[src/rtl/mc_pkg.sv]
// Shared encodings for the multicycle controller: state codes, opcodes,
// ALU operations and datapath mux selects.
package mc_pkg;

  typedef enum logic [3:0] {
    FETCH    = 4'd0,
    DECODE   = 4'd1,
    MEMADR   = 4'd2,
    MEMREAD  = 4'd3,
    MEMWB    = 4'd4,
    MEMWRITE = 4'd5,
    EXECR    = 4'd6,
    EXECI    = 4'd7,
    ALUWB    = 4'd8,
    BEQ      = 4'd9,
    JAL      = 4'd10,
    TRAP     = 4'd11
  } state_t;

  localparam logic [6:0] OP_LOAD   = 7'b0000011;
  localparam logic [6:0] OP_STORE  = 7'b0100011;
  localparam logic [6:0] OP_RTYPE  = 7'b0110011;
  localparam logic [6:0] OP_ITYPE  = 7'b0010011;
  localparam logic [6:0] OP_BRANCH = 7'b1100011;
  localparam logic [6:0] OP_JAL    = 7'b1101111;

  localparam logic [2:0] ALU_ADD = 3'b000;
  localparam logic [2:0] ALU_SUB = 3'b001;
  localparam logic [2:0] ALU_AND = 3'b010;
  localparam logic [2:0] ALU_OR  = 3'b011;
  localparam logic [2:0] ALU_SLT = 3'b101;

  localparam logic [1:0] SRCA_PC    = 2'b00;
  localparam logic [1:0] SRCA_OLDPC = 2'b01;
  localparam logic [1:0] SRCA_RS1   = 2'b10;

  localparam logic [1:0] SRCB_RS2  = 2'b00;
  localparam logic [1:0] SRCB_IMM  = 2'b01;
  localparam logic [1:0] SRCB_FOUR = 2'b10;

  localparam logic [1:0] IMM_I = 2'b00;
  localparam logic [1:0] IMM_S = 2'b01;
  localparam logic [1:0] IMM_B = 2'b10;
  localparam logic [1:0] IMM_J = 2'b11;

  localparam logic [1:0] RES_ALUOUT = 2'b00;
  localparam logic [1:0] RES_DATA   = 2'b01;
  localparam logic [1:0] RES_ALURES = 2'b10;

endpackage

[src/rtl/mc_controller_alu_decoder.sv]
// Combinational ALU operation decode for R-type and I-type arithmetic;
// flags funct3 values the controller does not implement.
module alu_decoder
  import mc_pkg::*;
(
  input  logic       r_type,
  input  logic [2:0] funct3,
  input  logic       funct7b5,
  output logic [2:0] alu_control,
  output logic       supported
);

  // Subtraction exists only in the register form; addi ignores bit 30.
  always_comb begin
    alu_control = ALU_ADD;
    supported   = 1'b1;
    case (funct3)
      3'b000:  alu_control = (r_type && funct7b5) ? ALU_SUB : ALU_ADD;
      3'b010:  alu_control = ALU_SLT;
      3'b110:  alu_control = ALU_OR;
      3'b111:  alu_control = ALU_AND;
      default: supported   = 1'b0;
    endcase
  end

endmodule

[src/rtl/mc_controller.sv]
// Multicycle RISC-V style main controller: a state register, a sticky
// illegal-opcode flag, and outputs decoded from state, mem_ready and zero.
module mc_controller
  import mc_pkg::*;
(
  input  logic       clk,
  input  logic       rst,
  input  logic [6:0] opcode,
  input  logic [2:0] funct3,
  input  logic       funct7b5,
  input  logic       zero,
  input  logic       mem_ready,
  output logic       mem_req,
  output logic       mem_write,
  output logic       adr_src,
  output logic       ir_write,
  output logic       pc_write,
  output logic       reg_write,
  output logic [1:0] alu_src_a,
  output logic [1:0] alu_src_b,
  output logic [2:0] alu_control,
  output logic [1:0] imm_src,
  output logic [1:0] result_src,
  output logic [3:0] state,
  output logic       illegal
);

  state_t     state_q, next_state;
  logic       illegal_q;
  logic [2:0] dec_alu;
  logic       dec_ok;
  logic       is_store;

  alu_decoder u_alu_decoder (
    .r_type     (opcode == OP_RTYPE),
    .funct3     (funct3),
    .funct7b5   (funct7b5),
    .alu_control(dec_alu),
    .supported  (dec_ok)
  );

  assign is_store = (opcode == OP_STORE);
  assign state    = state_q;
  assign illegal  = illegal_q;

  always_ff @(posedge clk) begin
    if (!rst) begin
      state_q   <= FETCH;
      illegal_q <= 1'b0;
    end else begin
      state_q   <= next_state;
      if (next_state == TRAP) illegal_q <= 1'b1;
    end
  end

  always_comb begin
    next_state  = state_q;
    mem_req     = 1'b0;
    mem_write   = 1'b0;
    adr_src     = 1'b0;
    ir_write    = 1'b0;
    pc_write    = 1'b0;
    reg_write   = 1'b0;
    alu_src_a   = SRCA_PC;
    alu_src_b   = SRCB_RS2;
    alu_control = ALU_ADD;
    imm_src     = IMM_I;
    result_src  = RES_ALUOUT;
    case (state_q)
      FETCH: begin
        mem_req    = 1'b1;
        alu_src_b  = SRCB_FOUR;
        result_src = RES_ALURES;
        ir_write   = mem_ready;
        pc_write   = mem_ready;
        if (mem_ready) next_state = DECODE;
      end
      DECODE: begin
        // Branch target is computed here so BEQ can load it straight from ALUOut.
        alu_src_a = SRCA_OLDPC;
        alu_src_b = SRCB_IMM;
        imm_src   = IMM_B;
        case (opcode)
          OP_LOAD, OP_STORE: next_state = MEMADR;
          OP_RTYPE:          next_state = dec_ok ? EXECR : TRAP;
          OP_ITYPE:          next_state = dec_ok ? EXECI : TRAP;
          OP_BRANCH:         next_state = BEQ;
          OP_JAL:            next_state = JAL;
          default:           next_state = TRAP;
        endcase
      end
      MEMADR: begin
        alu_src_a  = SRCA_RS1;
        alu_src_b  = SRCB_IMM;
        imm_src    = is_store ? IMM_S : IMM_I;
        next_state = is_store ? MEMWRITE : MEMREAD;
      end
      MEMREAD: begin
        mem_req = 1'b1;
        adr_src = 1'b1;
        if (mem_ready) next_state = MEMWB;
      end
      MEMWB: begin
        reg_write  = 1'b1;
        result_src = RES_DATA;
        next_state = FETCH;
      end
      MEMWRITE: begin
        mem_req   = 1'b1;
        mem_write = 1'b1;
        adr_src   = 1'b1;
        if (mem_ready) next_state = FETCH;
      end
      EXECR: begin
        alu_src_a   = SRCA_RS1;
        alu_src_b   = SRCB_RS2;
        alu_control = dec_alu;
        next_state  = ALUWB;
      end
      EXECI: begin
        alu_src_a   = SRCA_RS1;
        alu_src_b   = SRCB_IMM;
        imm_src     = IMM_I;
        alu_control = dec_alu;
        next_state  = ALUWB;
      end
      ALUWB: begin
        reg_write  = 1'b1;
        result_src = RES_ALUOUT;
        next_state = FETCH;
      end
      BEQ: begin
        alu_src_a   = SRCA_RS1;
        alu_src_b   = SRCB_RS2;
        alu_control = ALU_SUB;
        result_src  = RES_ALUOUT;
        pc_write    = zero;
        next_state  = FETCH;
      end
      JAL: begin
        alu_src_a  = SRCA_OLDPC;
        alu_src_b  = SRCB_FOUR;
        result_src = RES_ALUOUT;
        imm_src    = IMM_J;
        pc_write   = 1'b1;
        reg_write  = 1'b1;
        next_state = FETCH;
      end
      TRAP:    next_state = TRAP;
      default: next_state = TRAP;
    endcase
    // Side-effecting enables stay quiet for the whole reset cycle.
    if (!rst) begin
      mem_req   = 1'b0;
      mem_write = 1'b0;
      ir_write  = 1'b0;
      pc_write  = 1'b0;
      reg_write = 1'b0;
    end
  end

endmodule
[config.mk]
export PLATFORM = ihp-sg13g2
export DESIGN_NAME = mc_controller
export DESIGN_NICKNAME = d
export VERILOG_FILES = /design/src/rtl/mc_pkg.sv /design/src/rtl/mc_controller_alu_decoder.sv /design/src/rtl/mc_controller.sv
export SDC_FILE = /design/constraint.sdc
export NUM_CORES = 1
export LEC_CHECK = 0
export BUFFER_PORTS_ARGS = -buffer_cell sg13g2_buf_1
export CAP_MARGIN = 20
export CORE_AREA = 24 24 87 90
export CTS_BUF_LIST = sg13g2_buf_4 sg13g2_buf_8
export CTS_CLUSTER_SIZE = 7
export DETAILED_ROUTE_END_ITERATION = 10
export DIE_AREA = 0 0 111 114
export RECOVER_POWER = 25
export SKIP_CTS_REPAIR_TIMING = 1
export SYNTH_ARGS = -nofsm -noshare
export SYNTH_HDL_FRONTEND = slang
export SYNTH_SLANG_ARGS = --single-unit
[constraint.sdc]
create_clock -name clk -period 1.5 [get_ports clk]
set_clock_uncertainty 0.15 [all_clocks]
set_input_delay 0.3 -clock clk [delete_from_list [all_inputs] [get_ports clk]]
set_output_delay 0.3 -clock clk [all_outputs]
set_load 0.05 [all_outputs]
Yosys cells after proc, flatten, opt, wreduce, memory -nomap -nowiden:

Index checks and enable logic that the tools add are counted.

* equal/unequal tests: 20
* multiplexer cells: 28
* reduce and logical (&&, ||, !) cells: 14

Operator list (number)
* $pmux 4 s7: 1
* $mux 4: 5
* $pmux 4 s5: 1
* $eq 4x3->1 const B: 4
* $eq 4x4->1 const B: 4
* $eq 7x6->1 const B: 2
* $eq 7x7->1 const B: 2
* $mux 1: 13
* $pmux 2 s2: 3
* $pmux 3 s4: 1
* $reduce_or 4->1: 3
* $reduce_or 2->1: 5
* $reduce_or 3->1: 3
* $eq 4x2->1 const B: 2
* $eq 7x2->1 const B: 1
* $eq 7x5->1 const B: 1
* $eq 3x3->1 const B: 2
* $pmux 2 s3: 1
* $pmux 3 s2: 1
* $eq 4x1->1 const B: 1
* $logic_not 4->1: 1
* $eq 3x2->1 const B: 1
* $logic_not 3->1: 1
* $mux 3: 1
* 2 further kinds: 2

* input bits: 15
* logic and storage cells: 64
* register bits: 5

Depth between registers and ports, before layout:

Gate-level depths: netlist of run 1.

* depth in word-level cells: 7
* depth in mapped cells: 6

Modules after synthesis:

From an unflattened synthesis of run 1, not the netlist that was laid out.

* cell total of the unflattened synthesis: 114
* area, all modules: 1299.1 um^2

Modules (own cells, without submodules)
* mc_controller: area each 1235.6 um^2, times used 1, sequential area each 244.9 um^2, cells each 107
* alu_decoder: area each 63.5 um^2, times used 1, sequential area each 0.0 um^2, cells each 7

Worst setup path before layout of run 1:

Ideal clock, no wire load.

* kind: register -> output
* start point: reg state_q[2], in the netlist state[2]
* end point: out ir_write
* cell stages (with the launch flop): 4
* arrival: 1.711 ns
* data required time: 1.050 ns
* path buffers: 1
* setup slack: -0.661 ns
* path through: dfrbpq_1 buf_1 nor4_1 and3_1

* cells in the longest elaborated chain, start to end: 3

RTL lines
* start, declared: RTL line mc_controller.sv:28 `state_t state_q, next_state;`
* start signal, assigned: RTL line mc_controller.sv:51 `state_q <= next_state;`
* $logic_not 4->1: RTL line mc_controller.sv:69 `case (state_q)`
* $mux 1: RTL line mc_controller.sv:69
* $mux 1: RTL line mc_controller.sv:153 `if (!rst) begin`
* end, declared: RTL line mc_controller.sv:16 `output logic ir_write,`

No other way between the ends.

Final worst setup path of run 1:

* start point: in opcode[6]
* end point: out alu_control[0]

* cells in the longest elaborated chain, start to end: 5

RTL lines
* start, declared: RTL line mc_controller.sv:8 `input logic [6:0] opcode,`
* $eq 7x6->1: RTL line mc_controller.sv:35 `.r_type (opcode == OP_RTYPE),`
* $logic_and 1x1->1: RTL line mc_controller_alu_decoder.sv:18 `3'b000: alu_control = (r_type && funct7b5) ? ALU_SUB : ALU_ADD;`
* $mux 1: RTL line mc_controller_alu_decoder.sv:18
* $pmux 3 s4: RTL line mc_controller_alu_decoder.sv:17 `case (funct3)`
* $pmux 3 s2: RTL line mc_controller.sv:69
* end, declared: RTL line mc_controller.sv:21 `output logic [2:0] alu_control,`

No other way between the ends.

==> flow_metrics.env, run 1 <==
export IMPL_status="complete, but fails checks"
export IMPL_failed_checks="setup timing"
export IMPL_diodes=0
export IMPL_grt_pass1_wl_um=5820
export IMPL_drt_iter0_drc=113
export IMPL_p_per_area_mw_per_mm2=630
export IMPL_rsz0062_at_grt="true"
export IMPL_syn_to_final_growth_pct=64.6
export IMPL_crit_family="simple AND/OR/NAND/NOR gates"
export IMPL_cp_num_cells=7
export IMPL_hp_class="flop to flop"
export IMPL_max_vdd_ir_drop_mv=4.11
export IMPL_final_cell_mix="buf_1 (33), buf_8 (16), nor2_1 (10), o21ai_1 (10), a21oi_1 (9)"
export IMPL_dp_hpwl_um=3280
export IMPL_die_area_mm2=0.0127
export IMPL_drv_fanout=0
export IMPL_slew_violations=0
export IMPL_worstMarginPinSlew_ns=0.227
export IMPL_synth_seq_cells=5
export IMPL_finalHoldViolations=0
export IMPL_drt_wirelength_per_cell_um=23.3
export IMPL_cp_cell_sequence="buf_16, nor3_2, nand4_1, nor3_2, nor2_1, o21ai_1, buf_8"
export IMPL_start_util_pct=32.6
export IMPL_end_kind="output pin"
export IMPL_rows=16
export IMPL_cts_sinks=5
export IMPL_period_needed_ns=1.53
export IMPL_finish_instance_area_mm2=0.00204
export IMPL_ios=37
export IMPL_numPortBuffers=36
export IMPL_taps=0
export IMPL_power_leakage_nw=125
export IMPL_fillers=232
export IMPL_grt_ovfl_total=0
export IMPL_regArea_um2=249
export IMPL_final_common_cell="buf_1"
export IMPL_vias_per_cell=5.75
export IMPL_final_antenna_net_count=0
export IMPL_final_layout_size_suffix_gt1_share_pct=28.9
export IMPL_drc=0
export IMPL_post_route_period_util_pct=102
export IMPL_die_h_um=114
export IMPL_cp_num_buf_inv=2
export IMPL_placed_area_mm2=0.00191
export IMPL_antenna_found_initial=0
export IMPL_ys_warn_count=1
export IMPL_max_freq_mhz=652
export IMPL_cp_start_kind="input port"
export IMPL_crit_top_cell="nor3_2"
export IMPL_power_mw=1.28
export IMPL_nets=182
export IMPL_crit_type="input port to output pin"
export IMPL_multi_input_area_um2=934
export IMPL_crit_fanout=2
export IMPL_synth_area_per_cell_um2=11.5
export IMPL_drv_cap=0
export IMPL_final_util_pct=53.6
export IMPL_grt_total_usage_pct=4.16
export IMPL_vias=955
export IMPL_path_clk_slew_ns=0.03
export IMPL_netlist_instances=108
export IMPL_grt_pass1_vias=912
export IMPL_setup_violations=1
export IMPL_max_slew_margin_pct=90.9
export IMPL_setup_slack_ns=-0.0340
export IMPL_reg2regPathDepth=5
export IMPL_place_gp_congestion=0.523
export IMPL_grt_max_degree=9
export IMPL_postRouteWirelength_um=3860
export IMPL_hold_worst_slack_ns=0.199
export IMPL_dr_pass1_iters=4
export IMPL_cts_buffers=3
export IMPL_ctsLongestPathBuffers=2
export IMPL_htree_levels=1
export IMPL_synth_distinct_cells=31
export IMPL_netlist_area_mm2=0.00124
export IMPL_crit_path_top_delay_cell="nand4_1"
export IMPL_clockRootBuffer="buf_4"
export IMPL_die_w_um=111
export IMPL_ys_seq_area_share_pct=19.8
export IMPL_clk_latency_ns=0.16
export IMPL_hold_depth=2
export IMPL_core_area_mm2=0.00380
export IMPL_critPathMaxStageDelay_ns=0.19
export IMPL_crit_arrival_ns=1.08
export IMPL_cp_required_ns=1.05
export IMPL_pre_cts_ws_ns=-0.0756
export IMPL_cts_tree="built"
-- worst paths after layout --
| check | slack [ns] | startpoint | endpoint |
|---|---|---|---|
| setup / recovery | -0.03 | opcode[6] | alu_control[0] |
| hold / removal | 0.20 | illegal$_SDFFE_PN0P_ | illegal$_SDFFE_PN0P_ |
| setup reg to reg | 0.23 | state[0]$_SDFF_PN0_ | illegal$_SDFFE_PN0P_ |
| hold reg to reg | 0.20 | illegal$_SDFFE_PN0P_ | illegal$_SDFFE_PN0P_ |
-- registers in the layout, indices dropped and copies added, names as in the netlist --
signal and flops:
state 4, illegal 1
-- Yosys cell counts --
| library cell | instances | share of area, % |
|---|---|---|
| nand3b_1 | 2 | 2.0 |
| nor2_2 | 1 | 0.88 |
| nor3_1 | 6 | 4.4 |
| and2_1 | 5 | 3.7 |
| a21o_1 | 3 | 3.1 |
| buf_2 | 2 | 1.5 |
| nand3_1 | 7 | 5.1 |
| a221oi_1 | 2 | 2.3 |
| nand2b_1 | 3 | 2.2 |
| nor4_1 | 3 | 2.6 |
| nor4_2 | 1 | 1.8 |
| nor3_2 | 1 | 1.3 |
| a21oi_1 | 9 | 6.6 |
| nand4_1 | 4 | 3.5 |
| nor2b_1 | 4 | 2.9 |
| buf_8 | 1 | 1.9 |
| and3_1 | 2 | 2.0 |
| inv_1 | 8 | 3.5 |
| mux2_1 | 1 | 1.5 |
| buf_1 | 2 | 1.2 |
| dfrbpq_1 | 5 | 20 |
| a22oi_1 | 3 | 2.6 |
| nor2b_2 | 3 | 3.1 |
| o21ai_1 | 10 | 7.3 |
| nor2_1 | 11 | 6.4 |
| buf_4 | 1 | 1.2 |
| and2_2 | 1 | 0.88 |
| inv_2 | 1 | 0.59 |
| nand2_1 | 4 | 2.3 |
| xnor2_1 | 1 | 1.2 |
| tiehi | 1 | 0.59 |
-- layer usage --
metal	vias to the layer above	track usage, %	wire [um]	part of all wire [%]
Metal5	-	0	0	0
Metal2	417	11.6	2110	55
Metal1	495	-	-	-
Metal4	0	0.231	295	7.6
Metal3	43	5.68	1460	38
-- cell families after synthesis --
group                  Yosys count  synth area share [%]
multiplexers                     1                  1.46
buffers and inverters           15                  9.81
XOR/XNOR                         1                  1.17
AO/OA/AOI/OAI                   27                  22.0
AND/OR/NAND/NOR                 58                  45.2
other                            1                 0.586
flip-flops                       5                  19.8
-- layout make-up --
class	count	area share, %
Clock buffer	3	2.14
Clock inverter	1	0.267
Inverter	9	2.67
Multi-Input combinational cell	87	45.8
Sequential cell	5	12.2
Tie cell	5	1.78
Timing Repair Buffer	56	35.1
-- per-stage QoR --
stage,cells,setup TNS [ns]
finish,166,-0.0340
global placement,160,-0.00375
CTS,164,-0.0793
detailed placement,160,-0.0756
global route,166,-0.396
floorplan,112,-0.293
-- worst register-to-register path, stage by stage (launching register included) --
cell and delay (ns):
dfrbpq_1 0.24, buf_1 0.16, nor4_2 0.19, a221oi_1 0.13
a221oi_1 0.15, a21o_1 0.13
-- where the power goes --
group          switching (mW)  internal [mW]  total [mW]
registers              0.0267          0.230       0.257
logic                   0.555          0.361       0.916
clock network          0.0363         0.0747       0.111
No activity file was read; power rests on OpenSTA's default activity.
==> run 2: changes to the inputs <==
==> constraint.sdc (replaced) <==
create_clock -name clk -period 1.5 [get_ports clk]
set_clock_uncertainty 0.15 [all_clocks]
set_input_delay 0.3 -clock clk [delete_from_list [all_inputs] [get_ports clk]]
set_output_delay 0.3 -clock clk [all_outputs]
set_load 0.005 [all_outputs]
==> run 2 against run 1 <==
Compared with the run above:
- the run now ends clean
- combinational power decreased by 49%
- flip-flop and latch count did not move
- critical path depth decreased by 1
- sequential share of layout area is 2.3 points higher
- register-to-register slack got worse by 0.09 ns
- setup slack better by 0.10 ns
- non-clock buffer count increased by 3
- total power is 35% lower
- via count is 1.3% lower
- clock power barely moved
- utilization decreased by 9.2 points
- maximum frequency rose by 7.1%
==> flow_metrics.env, run 2 (same netlist as run 1, synthesis figures left out) <==
export IMPL_status="complete, no violations"
export IMPL_cts_buffers=3
export IMPL_place_gp_congestion=0.534
export IMPL_ctsLongestPathBuffers=2
export IMPL_grt_pass1_wl_um=5350
export IMPL_cts_sinks=5
export IMPL_crit_arrival_ns=0.98
export IMPL_cp_start_kind="flop"
export IMPL_setup_slack_ns=0.0675
export IMPL_end_kind="output pin"
export IMPL_final_antenna_net_count=0
export IMPL_max_vdd_ir_drop_mv=4.06
export IMPL_cts_tree="built"
export IMPL_crit_path_top_delay_cell="dfrbpq_1"
export IMPL_hold_depth=2
export IMPL_crit_type="flop to output pin"
export IMPL_postRouteWirelength_um=3590
export IMPL_whs_endpoint="illegal$_SDFFE_PN0P_"
export IMPL_path_clk_slew_ns=0.03
export IMPL_grt_ovfl_total=0
export IMPL_regToRegStartpoint="state[1]$_SDFF_PN0_"
export IMPL_critPathLaunch="state[1]$_SDFF_PN0_"
export IMPL_grt_max_degree=9
export IMPL_cp_num_cells=6
export IMPL_cp_cell_sequence="buf_2, xnor2_1, nor3_1, o21ai_1, inv_1, buf_1"
export IMPL_antenna_found_initial=0
export IMPL_vias=943
export IMPL_p_per_area_mw_per_mm2=494
export IMPL_max_freq_mhz=698
export IMPL_power_leakage_nw=134
export IMPL_numPlacedInstances=157
export IMPL_reg2regPathDepth=6
export IMPL_r2r_setup_slack_ns=0.14
export IMPL_numPortBuffers=36
export IMPL_hp_class="flop to flop"
export IMPL_rsz0062_at_grt="true"
export IMPL_drc=0
export IMPL_tns_ns=0
export IMPL_taps=0
export IMPL_clockRootBuffer="buf_4"
export IMPL_max_slew_margin_pct=90.3
export IMPL_crit_fanout=7
export IMPL_period_needed_ns=1.43
export IMPL_htree_levels=1
export IMPL_core_area_mm2=0.00380
export IMPL_post_route_period_util_pct=95.5
export IMPL_pre_cts_ws_ns=0.0233
export IMPL_hold_worst_slack_ns=0.192
export IMPL_drv_fanout=0
export IMPL_dr_pass1_iters=4
export IMPL_cp_required_ns=1.05
export IMPL_min_from="illegal$_SDFFE_PN0P_"
export IMPL_drt_iter0_drc=59
export IMPL_start_util_pct=32.6
export IMPL_drv_cap=0
export IMPL_ios=37
export IMPL_nets=185
export IMPL_clk_latency_ns=0.16
export IMPL_die_h_um=114
export IMPL_grt_pass1_vias=892
export IMPL_fin_cells=169
export IMPL_cp_num_buf_inv=3
export IMPL_power_uw=835
export IMPL_setup_violations=0
export IMPL_reg2reg_to="illegal$_SDFFE_PN0P_"
export IMPL_worstMarginPinSlew_ns=0.244
export IMPL_drt_wirelength_per_cell_um=21.2
export IMPL_final_layout_size_suffix_gt1_share_pct=8.88
export IMPL_rows=16
export IMPL_die_w_um=111
export IMPL_vias_per_cell=5.58
export IMPL_slew_violations=0
export IMPL_grt_total_usage_pct=3.81
export IMPL_die_area_mm2=0.0127
export IMPL_largest_register_ffs=4
export IMPL_crit_family="flip-flops"
export IMPL_diodes=0
export IMPL_final_cell_mix="buf_1 (57), nor2_1 (11), o21ai_1 (10)"
export IMPL_dp_hpwl_um=3070
export IMPL_critPathMaxStageDelay_ns=0.26
export IMPL_finalHoldViolations=0
export IMPL_syn_to_final_growth_pct=36.5
export IMPL_final_common_cell="buf_1"
-- run 2: cell types whose count changed in the layout (fill, tap and decap cells not counted), moves of 2 or more --
| cell | delta |
|---|---|
| nor4_2 | -2 |
| dfrbpq_2 | -2 |
| nor3_1 | +4 |
| buf_8 | -16 |
| nor4_1 | +2 |
| buf_1 | +24 |
| dfrbpq_1 | +2 |
| nor3_2 | -4 |
| buf_2 | -4 |
-- run 2: final cells by class --
type	count	area (um2)
multi-input combinational	87	876
clock buffer	3	43.5
inverter	9	52.6
clock inverter	1	5.44
tie	5	36.3
fill	266	2110
sequential	5	245
timing repair buffer	59	432
-- run 2: per-stage QoR --
stage	utilization (%)	cell area, um2
2_1_floorplan	-	1270
3_3_place_gp	41.3	1570
3_5_place_dp	41.3	1570
4_1_cts	42.6	1620
5_1_grt	44.5	1690
6_report	44.5	1690
-- run 2: power by group --
group | internal, mW | switching [mW]
Clock | 0.0747 | 0.0354
Sequential | 0.227 | 0.0341
Combinational | 0.204 | 0.260
-- run 2: worst max path at each step --
stage / slack, ns / endpoint
floorplan: 0.24 / alu_control[0]
detailed placement: 0.02 / alu_control[0]
CTS: 0.02 / alu_control[0]
global placement: 0.03 / alu_control[0]
global route: -0.02 / alu_control[0]
finish: 0.07 / mem_req
-- run 2: per-layer routing --
metal | up-vias | routed length, um | global-route usage [%] | share of wire (%)
Metal5 | - | 0 | 0 | 0
Metal4 | 0 | 58 | 0 | 1.6
Metal3 | 19 | 1400 | 4.86 | 39
Metal2 | 421 | 2130 | 11.3 | 59
Metal1 | 503 | - | - | -
-- run 2: worst min-delay path: cells and delay by family, from the launching register on --
family	cells	cell delay [ns]
compound gates	1	0.07
simple gates	1	0.07
flops	1	0.17
==> run 3: changes to the inputs <==
--- a/config.mk
+++ b/config.mk
@@ -12,6 +12,7 @@
 export CTS_CLUSTER_SIZE = 7
 export DETAILED_ROUTE_END_ITERATION = 10
 export DIE_AREA = 0 0 111 114
+export PLACE_DENSITY = 0.68
 export RECOVER_POWER = 25
 export SKIP_CTS_REPAIR_TIMING = 1
 export SYNTH_ARGS = -nofsm -noshare
==> run 3 against run 2 <==
Compared with the run above:
- cell count decreased by 4.1%
- clock power about the same
- critical path depth increased by 1
- wire length decreased by 1.8%
- register-to-register slack improved by 0.09 ns
- global-route usage about the same
- sequential share of layout area increased by 0.48 points
- non-clock buffer count decreased by 7
- largest cell class unchanged
==> flow_metrics.env, run 3 (same netlist as run 1, synthesis figures left out) <==
export IMPL_place_gp_congestion=0.556
export IMPL_hold_worst_slack_ns=0.210
export IMPL_r2r_setup_slack_ns=0.23
export IMPL_drv_cap=0
export IMPL_clockRootBuffer="buf_4"
export IMPL_max_vdd_ir_drop_mv=2.98
export IMPL_path_clk_slew_ns=0.03
export IMPL_cp_cell_sequence="buf_1, nor3_2, nand4_1, nor3_1, nor2_1, o21ai_1, buf_2"
export IMPL_clk_latency_ns=0.15
export IMPL_final_antenna_net_count=0
export IMPL_cts_tree="built"
export IMPL_final_layout_size_suffix_gt1_share_pct=12.3
export IMPL_max_slew_margin_pct=89.8
export IMPL_tns_ns=0
export IMPL_core_area_mm2=0.00380
export IMPL_hp_class="flop to flop"
export IMPL_cp_required_ns=1.05
export IMPL_start_util_pct=32.6
export IMPL_nets=178
export IMPL_cts_sinks=5
export IMPL_taps=0
export IMPL_antenna_found_initial=0
export IMPL_grt_pass1_vias=883
export IMPL_cts_buffers=3
export IMPL_power_leakage_nw=140
export IMPL_worstMarginPinSlew_ns=0.255
export IMPL_htree_levels=1
export IMPL_rows=16
export IMPL_dr_pass1_iters=4
export IMPL_die_w_um=111
export IMPL_drc=0
export IMPL_diodes=0
export IMPL_post_route_period_util_pct=95.8
export IMPL_largest_register_ffs=4
export IMPL_drv_fanout=0
export IMPL_grt_ovfl_total=0
export IMPL_period_needed_ns=1.44
export IMPL_critPathMaxStageDelay_ns=0.14
export IMPL_final_cell_mix="buf_1 (46), nor2_1 (11), o21ai_1 (10)"
export IMPL_ctsLongestPathBuffers=2
export IMPL_drt_iter0_drc=119
export IMPL_crit_family="simple AND/OR/NAND/NOR gates"
export IMPL_setup_violations=0
export IMPL_p_per_area_mw_per_mm2=510
export IMPL_drt_wirelength_per_cell_um=21.8
export IMPL_max_freq_mhz=696
export IMPL_cp_start_kind="input port"
export IMPL_end_kind="output pin"
export IMPL_crit_fanout=3
export IMPL_final_common_cell="buf_1"
export IMPL_postRouteWirelength_um=3530
export IMPL_finalHoldViolations=0
export IMPL_crit_type="input port to output pin"
export IMPL_cp_num_buf_inv=2
export IMPL_die_area_mm2=0.0127
export IMPL_syn_to_final_growth_pct=33.1
export IMPL_crit_arrival_ns=0.99
export IMPL_grt_pass1_wl_um=5490
export IMPL_status="complete, no violations"
export IMPL_vias=897
export IMPL_ios=37
export IMPL_slew_violations=0
export IMPL_grt_total_usage_pct=3.85
export IMPL_numPortBuffers=36
export IMPL_grt_max_degree=9
export IMPL_crit_path_top_delay_cell="nand4_1"
export IMPL_vias_per_cell=5.54
export IMPL_dp_hpwl_um=3030
export IMPL_die_h_um=114
[run 3: layer usage]
| metal | share of wire [%] | global-route usage [%] | up-vias | wire length, um |
|---|---|---|---|---|
| Metal4 | 1.4 | 0 | 0 | 51 |
| Metal2 | 54 | 10.2 | 398 | 1920 |
| Metal3 | 44 | 5.80 | 12 | 1550 |
| Metal5 | 0 | 0 | - | 0 |
| Metal1 | - | - | 487 | - |
[run 3: area by class of cell]
class / count / area [um2]
fill: 250 / 2150
multi-input combinational: 87 / 876
timing repair buffer: 52 / 388
sequential: 5 / 247
inverter: 9 / 52.6
clock buffer: 3 / 43.5
tie: 5 / 36.3
clock inverter: 1 / 5.44
[run 3: report_power, final]
part / switching, mW / internal, mW / total [mW]
registers: 0.0226 / 0.229 / 0.252
logic: 0.273 / 0.208 / 0.481
clock network: 0.0345 / 0.0747 / 0.109
[run 3: final timing paths]
check                  startpoint              endpoint  cells after the start
min reg2reg  illegal$_SDFFE_PN0P_  illegal$_SDFFE_PN0P_                      2
max                     opcode[3]        alu_control[0]                      7
max reg2reg   state[2]$_SDFF_PN0_  illegal$_SDFFE_PN0P_                      7
min          illegal$_SDFFE_PN0P_  illegal$_SDFFE_PN0P_                      2
[run 3: worst register-to-register path, delay by kind of cell, from the launching register on]
kind	cells	stage delay, ns
AOI/OAI and AO/OA	3	0.30
buffers and inverters	2	0.29
DFF	1	0.24
and+or+nand+nor	2	0.17
[run 3: stage by stage]
stage          total power [mW]  std cells  setup WS (ns)  utilization [%]  instance area, um2
2_1_floorplan             0.577        112          0.239                -                1270
3_3_place_gp              0.714        157         0.0306             41.3                1570
3_5_place_dp              0.722        157         0.0188             41.3                1570
4_1_cts                   0.836        161         0.0169             42.6                1620
5_1_grt                   0.916        162       -0.00166             43.4                1650
6_report                  0.842        162         0.0633             43.4                1650
